<file path="config.mk">
export PLATFORM = ihp-sg13g2
export DESIGN_NAME = prog_loader
export DESIGN_NICKNAME = d
export VERILOG_FILES = /design/src/rtl/loader_pkg.sv /design/src/rtl/prog_loader.sv
export SDC_FILE = /design/constraint.sdc
export NUM_CORES = 1
export LEC_CHECK = 0
export BUFFER_PORTS_ARGS = -buffer_cell sg13g2_buf_2
export CAP_MARGIN = 25
export CELL_PAD_IN_SITES_DETAIL_PLACEMENT = 1
export CELL_PAD_IN_SITES_GLOBAL_PLACEMENT = 2
export CORE_MARGIN = 22
export CORE_UTILIZATION = 35
export CTS_BUF_LIST = sg13g2_buf_16
export DETAILED_ROUTE_END_ITERATION = 10
export GPL_ROUTABILITY_DRIVEN = 0
export PLACE_DENSITY_LB_ADDON = 0.1
export SETUP_SLACK_MARGIN = 0.02
export SYNTH_ARGS = -nofsm -noshare
export SYNTH_HDL_FRONTEND = slang
export SYNTH_SLANG_ARGS = --single-unit
</file>
<file path="constraint.sdc">
create_clock -name clk -period 2.39 [get_ports clk]
set_input_delay 0.239 -clock clk [delete_from_list [all_inputs] [get_ports clk]]
set_output_delay 0.239 -clock clk [all_outputs]
set_load 0.01 [all_outputs]
</file>
<file path="src/rtl/loader_pkg.sv">
// Shared definitions for the serial program loader: defaults, state encoding
// and the frame-length acceptance rule.
package loader_pkg;

  localparam int         LDR_ADDR_W = 10;
  localparam logic [7:0] LDR_HDR    = 8'hA5;

  typedef enum logic [3:0] {
    ST_IDLE    = 4'd0,
    ST_LEN_HI  = 4'd1,
    ST_LEN_LO  = 4'd2,
    ST_DATA_HI = 4'd3,
    ST_DATA_LO = 4'd4,
    ST_WRITE   = 4'd5,
    ST_CHECK   = 4'd6,
    ST_DONE    = 4'd7,
    ST_ERROR   = 4'd8
  } ldr_state_e;

  // A frame must carry at least one word and no more than the memory holds.
  function automatic logic len_ok(input logic [15:0] len, input int aw);
    return (len != 16'd0) && (32'(len) <= (32'd1 << aw));
  endfunction

endpackage

</file>
<file path="src/rtl/prog_loader.sv">
// Byte-stream program loader: parses HDR/LEN/data/checksum frames, writes
// 16-bit words to external program memory and holds the CPU in reset until a good frame lands.
module prog_loader
  import loader_pkg::*;
#(
  parameter int         ADDR_W = LDR_ADDR_W,
  parameter logic [7:0] HDR    = LDR_HDR
) (
  input  logic              clk,
  input  logic              reset,
  input  logic [7:0]        rx_data,
  input  logic              rx_valid,
  output logic              rx_ready,
  output logic              pm_we,
  output logic [ADDR_W-1:0] pm_addr,
  output logic [15:0]       pm_wdata,
  output logic              cpu_reset,
  output logic              load_done,
  output logic              load_err
);

  ldr_state_e        state_q, state_d;
  logic [ADDR_W:0]   count_q, count_d;
  logic [15:0]       len_q, len_d;
  logic [7:0]        hi_q, hi_d;
  logic [7:0]        csum_q, csum_d;
  logic              rx_ready_q, rx_ready_d;
  logic              pm_we_q, pm_we_d;
  logic [ADDR_W-1:0] pm_addr_q, pm_addr_d;
  logic [15:0]       pm_wdata_q, pm_wdata_d;
  logic              cpu_reset_q, cpu_reset_d;
  logic              load_done_q, load_done_d;
  logic              load_err_q, load_err_d;
  logic              take_s;
  logic              last_word_s;

  assign take_s      = rx_valid && rx_ready_q;
  assign last_word_s = ((32'(count_q) + 32'd1) == 32'(len_q));

  // Next-state and next-output computation for the frame parser.
  always_comb begin
    state_d     = state_q;
    count_d     = count_q;
    len_d       = len_q;
    hi_d        = hi_q;
    csum_d      = csum_q;
    pm_addr_d   = pm_addr_q;
    pm_wdata_d  = pm_wdata_q;
    cpu_reset_d = cpu_reset_q;
    load_done_d = load_done_q;
    load_err_d  = load_err_q;
    case (state_q)
      ST_IDLE, ST_DONE, ST_ERROR: begin
        if (take_s && (rx_data == HDR)) begin
          state_d     = ST_LEN_HI;
          load_done_d = 1'b0;
          load_err_d  = 1'b0;
          cpu_reset_d = 1'b1;
          count_d     = '0;
          csum_d      = 8'h00;
        end else begin
          state_d = state_q;
        end
      end
      ST_LEN_HI: begin
        if (take_s) begin
          len_d   = {rx_data, 8'h00};
          state_d = ST_LEN_LO;
        end else begin
          state_d = state_q;
        end
      end
      ST_LEN_LO: begin
        if (take_s) begin
          len_d = {len_q[15:8], rx_data};
          if (len_ok({len_q[15:8], rx_data}, ADDR_W)) begin
            state_d = ST_DATA_HI;
          end else begin
            state_d     = ST_ERROR;
            load_err_d  = 1'b1;
            cpu_reset_d = 1'b1;
          end
        end else begin
          state_d = state_q;
        end
      end
      ST_DATA_HI: begin
        if (take_s) begin
          hi_d    = rx_data;
          csum_d  = csum_q ^ rx_data;
          state_d = ST_DATA_LO;
        end else begin
          state_d = state_q;
        end
      end
      ST_DATA_LO: begin
        // Word and address are staged here so they are registered exactly in WRITE.
        if (take_s) begin
          csum_d     = csum_q ^ rx_data;
          pm_wdata_d = {hi_q, rx_data};
          pm_addr_d  = count_q[ADDR_W-1:0];
          state_d    = ST_WRITE;
        end else begin
          state_d = state_q;
        end
      end
      ST_WRITE: begin
        count_d = count_q + 1'b1;
        if (last_word_s) begin
          state_d = ST_CHECK;
        end else begin
          state_d = ST_DATA_HI;
        end
      end
      ST_CHECK: begin
        if (take_s) begin
          if (rx_data == csum_q) begin
            state_d     = ST_DONE;
            load_done_d = 1'b1;
            cpu_reset_d = 1'b0;
          end else begin
            state_d     = ST_ERROR;
            load_err_d  = 1'b1;
            cpu_reset_d = 1'b1;
          end
        end else begin
          state_d = state_q;
        end
      end
      default: begin
        state_d = ST_IDLE;
      end
    endcase
    pm_we_d    = (state_d == ST_WRITE);
    rx_ready_d = (state_d != ST_WRITE);
  end

  // State and registered-output flops.
  always_ff @(posedge clk or posedge reset) begin
    if (reset) begin
      state_q     <= ST_IDLE;
      count_q     <= '0;
      len_q       <= 16'h0000;
      hi_q        <= 8'h00;
      csum_q      <= 8'h00;
      rx_ready_q  <= 1'b1;
      pm_we_q     <= 1'b0;
      pm_addr_q   <= '0;
      pm_wdata_q  <= 16'h0000;
      cpu_reset_q <= 1'b1;
      load_done_q <= 1'b0;
      load_err_q  <= 1'b0;
    end else begin
      state_q     <= state_d;
      count_q     <= count_d;
      len_q       <= len_d;
      hi_q        <= hi_d;
      csum_q      <= csum_d;
      rx_ready_q  <= rx_ready_d;
      pm_we_q     <= pm_we_d;
      pm_addr_q   <= pm_addr_d;
      pm_wdata_q  <= pm_wdata_d;
      cpu_reset_q <= cpu_reset_d;
      load_done_q <= load_done_d;
      load_err_q  <= load_err_d;
    end
  end

  assign rx_ready  = rx_ready_q;
  assign pm_we     = pm_we_q;
  assign pm_addr   = pm_addr_q;
  assign pm_wdata  = pm_wdata_q;
  assign cpu_reset = cpu_reset_q;
  assign load_done = load_done_q;
  assign load_err  = load_err_q;

endmodule

</file>
==> flow_metrics.env <==
export IMPL_grt_max_degree=17
export IMPL_finalWirelength_um=13900
export IMPL_synth_seq_cells=78
export IMPL_cts_tree="built"
export IMPL_synthCells=368
export IMPL_ant_nets=0
export IMPL_hold_path_end="pm_wdata[0]"
export IMPL_hold_path_class="in2reg"
export IMPL_final_cell_mix="dfrbpq_1 (78), o21ai_1 (52), mux2_1 (44)"
export IMPL_final_nets=455
export IMPL_clkLatencyLatePin_ns=0.22
export IMPL_crit_arrival_ns=1.64
export IMPL_min_period_ns=1.55
export IMPL_use_metal2_pct=14.3
export IMPL_seqCellArea_mm2=0.00382
export IMPL_cts_buffer_depth=2
export IMPL_area_delta_synth_final_pct=17.1
export IMPL_timing_critical_path_cells="and4_2, and2_1, and4_2, xnor2_1, nor4_2, a21o_1"
export IMPL_path_class="reg2reg"
export IMPL_start_kind="flop"
export IMPL_peakVddDrop_uv=8150
export IMPL_core_mm2=0.0197
export IMPL_ios=42
export IMPL_slew_headroom_pct=81.3
export IMPL_top_usage_layer="Metal2"
export IMPL_multi_input_area_mm2=0.00293
export IMPL_leakage_nw=738
export IMPL_final_common_cell="dfrbpq_1"
export IMPL_clockRootBuffer="buf_16"
export IMPL_p_total_w=0.00552
export IMPL_synth_fp_nets=379
export IMPL_synth_distinct_cells=32
export IMPL_yosysSeqAreaShare_pct=54.6
export IMPL_cap_violations=0
export IMPL_rrSetupSlack_ns=0.84
export IMPL_setup_violations=0
export IMPL_fin_util_pct=41.5
export IMPL_cts_clk_slew_worst_paths_ns=0.02
export IMPL_fin_setup_tns_ns=0
export IMPL_max_stage_delay_ns=0.26
export IMPL_numCtsBuffers=17
export IMPL_slowest_stage="dfrbpq_1"
export IMPL_powerDensity_mw_per_mm2=673
export IMPL_dp_hpwl_um=10500
export IMPL_max_freq_mhz=644
export IMPL_grt_metal3_usage_pct=9.10
export IMPL_critPathCaptureType="flop"
export IMPL_grt_pass1_wl_um=21900
export IMPL_violations="max-fanout violations"
export IMPL_drive_gt1_share_pct=14.4
export IMPL_fill_cells=1331
export IMPL_track_usage_pct=5.69
export IMPL_dieArea_mm2=0.0344
export IMPL_die_w_um=185
export IMPL_final_max_slew_viol_count=0
export IMPL_vias=2855
export IMPL_portBuffers=41
export IMPL_hold_violations=0
export IMPL_critPathMaxFanout=8
export IMPL_drv_fanout=1
export IMPL_cts_resized=0
export IMPL_holdBufCountCts=0
export IMPL_clock_sinks=78
export IMPL_r2r_start="count_q[1]"
export IMPL_rr_worst_depth=6
export IMPL_path_common_cell="and4_2"
export IMPL_status="finished, violations left"
export IMPL_fin_skew_ns=0.0184
export IMPL_row_count=37
export IMPL_drc=0
export IMPL_n_antenna_cell=0
export IMPL_overflow=0
export IMPL_cts_setup_buffers=0
export IMPL_worstHoldStart="rx_data[0]"
export IMPL_global_route_usage_metal4_pct=0
export IMPL_h_tree_depth=4
export IMPL_worst_pin_slew_ns=0.470
export IMPL_grt_antenna_before_repair=0
export IMPL_drt_vias_per_instance=6.43
export IMPL_wl_per_cell_um=31.2
export IMPL_firstDrtPassIters=4
export IMPL_syn_cell_area_mm2=0.00700
export IMPL_period_share_pct=65.0
export IMPL_crit_required_ns=2.47
export IMPL_syn_area_per_cell_um2=19.0
export IMPL_taps=0
export IMPL_drt_initial_drc_count=103
export IMPL_start_util_pct=35.5
export IMPL_crit_reg2reg_capture="state_q[2]"
export IMPL_grt_pass1_vias=3168
export IMPL_yosys_warnings=1
export IMPL_die_h_um=185
export IMPL_rsz0062_at_grt="no"
export IMPL_hold_path_depth=2
==> final cells by class <==
cell class,instances,area share [%]
Clock inverter,2,0.133
Clock buffer,17,9.41
Timing Repair Buffer,75,7.55
Sequential cell,78,46.6
Multi-Input combinational cell,264,35.8
Inverter,8,0.531
==> flip-flops by register name, summed over array words and instances, names as in the netlist <==
register,flops
count_q,11
cpu_reset,1
csum_q,8
hi_q,8
len_q,16
load_done,1
load_err,1
pm_addr,10
pm_wdata,16
pm_we,1
rx_ready,1
state_q,4
==> cells by family after synthesis <==
kind of cell    share of synthesized area, %
mux                                     11.4
compound gates                          10.0
xor+xnor                                4.15
simple gates                            16.3
flops                                   54.6
buf+inv                                 3.50
==> how the worst max path moves through the flow <==
stage / from / to / slack [ns] / cells after the start
2_1_floorplan: reset / count_q[0] / 0.59 / 1
4_1_cts: count_q[1] / state_q[2] / 0.81 / 6
6_report: count_q[1] / state_q[2] / 0.84 / 6
5_1_grt: count_q[1] / state_q[2] / 0.66 / 6
3_5_place_dp: rx_data[2] / count_q[2] / 0.63 / 9
3_3_place_gp: rx_data[2] / count_q[6] / 0.69 / 9
==> synth_stat cells <==
master | number | area share (%)
a22oi_1 | 2 | 0.31
and3_1 | 3 | 0.54
or3_1 | 1 | 0.18
a221oi_1 | 2 | 0.41
nand2b_1 | 19 | 2.5
nor3_1 | 9 | 1.2
a21o_1 | 4 | 0.73
and4_1 | 3 | 0.62
buf_1 | 10 | 1.0
o21ai_1 | 52 | 6.7
nand4_1 | 5 | 0.78
xnor2_1 | 10 | 2.1
dfrbpq_1 | 78 | 55
nor2b_2 | 2 | 0.36
and2_1 | 8 | 1.0
and4_2 | 2 | 0.47
inv_1 | 8 | 0.62
nor4_2 | 1 | 0.31
xor2_1 | 10 | 2.1
nand3b_1 | 2 | 0.36
mux2_1 | 44 | 11
buf_8 | 2 | 0.67
buf_4 | 5 | 1.0
nand3_1 | 6 | 0.78
nor2_1 | 22 | 2.3
buf_2 | 1 | 0.13
nand2_1 | 28 | 2.9
nor2_2 | 1 | 0.16
nor2b_1 | 8 | 1.0
nor4_1 | 4 | 0.62
a21oi_1 | 14 | 1.8
or2_1 | 2 | 0.26
==> through the flow <==
stage | instance area [um^2] | cells | worst slack (ns) | hold slack, ns
after global placement | 7420 | 425 | 0.690 | 0.285
after floorplan | 7000 | 368 | 0.589 | 0.272
after CTS | 8200 | 444 | 0.811 | 0.220
final | 8200 | 444 | 0.837 | 0.235
after detailed placement | 7420 | 425 | 0.629 | 0.288
after global routing | 8200 | 444 | 0.660 | 0.219
==> metal layers <==
layer	vias up	wire length [um]
Metal5	-	0
Metal4	0	71
Metal3	17	6170
Metal2	1345	7630
Metal1	1493	-
==> worst max-delay path: cells and delay by family, from the launching register on <==
kind             cells  cell delay [ns]
AND/OR/NAND/NOR      4             0.90
flip-flops           1             0.26
XOR/XNOR             1             0.10
AO/OA/AOI/OAI        1             0.15
==> power by group <==
part / internal, W / switching [W]
registers: 0.00255 / 0.000289
logic: 0.000621 / 0.000595
clock network: 0.00103 / 0.000434
Note: power is estimated with default switching activity, not from simulation.
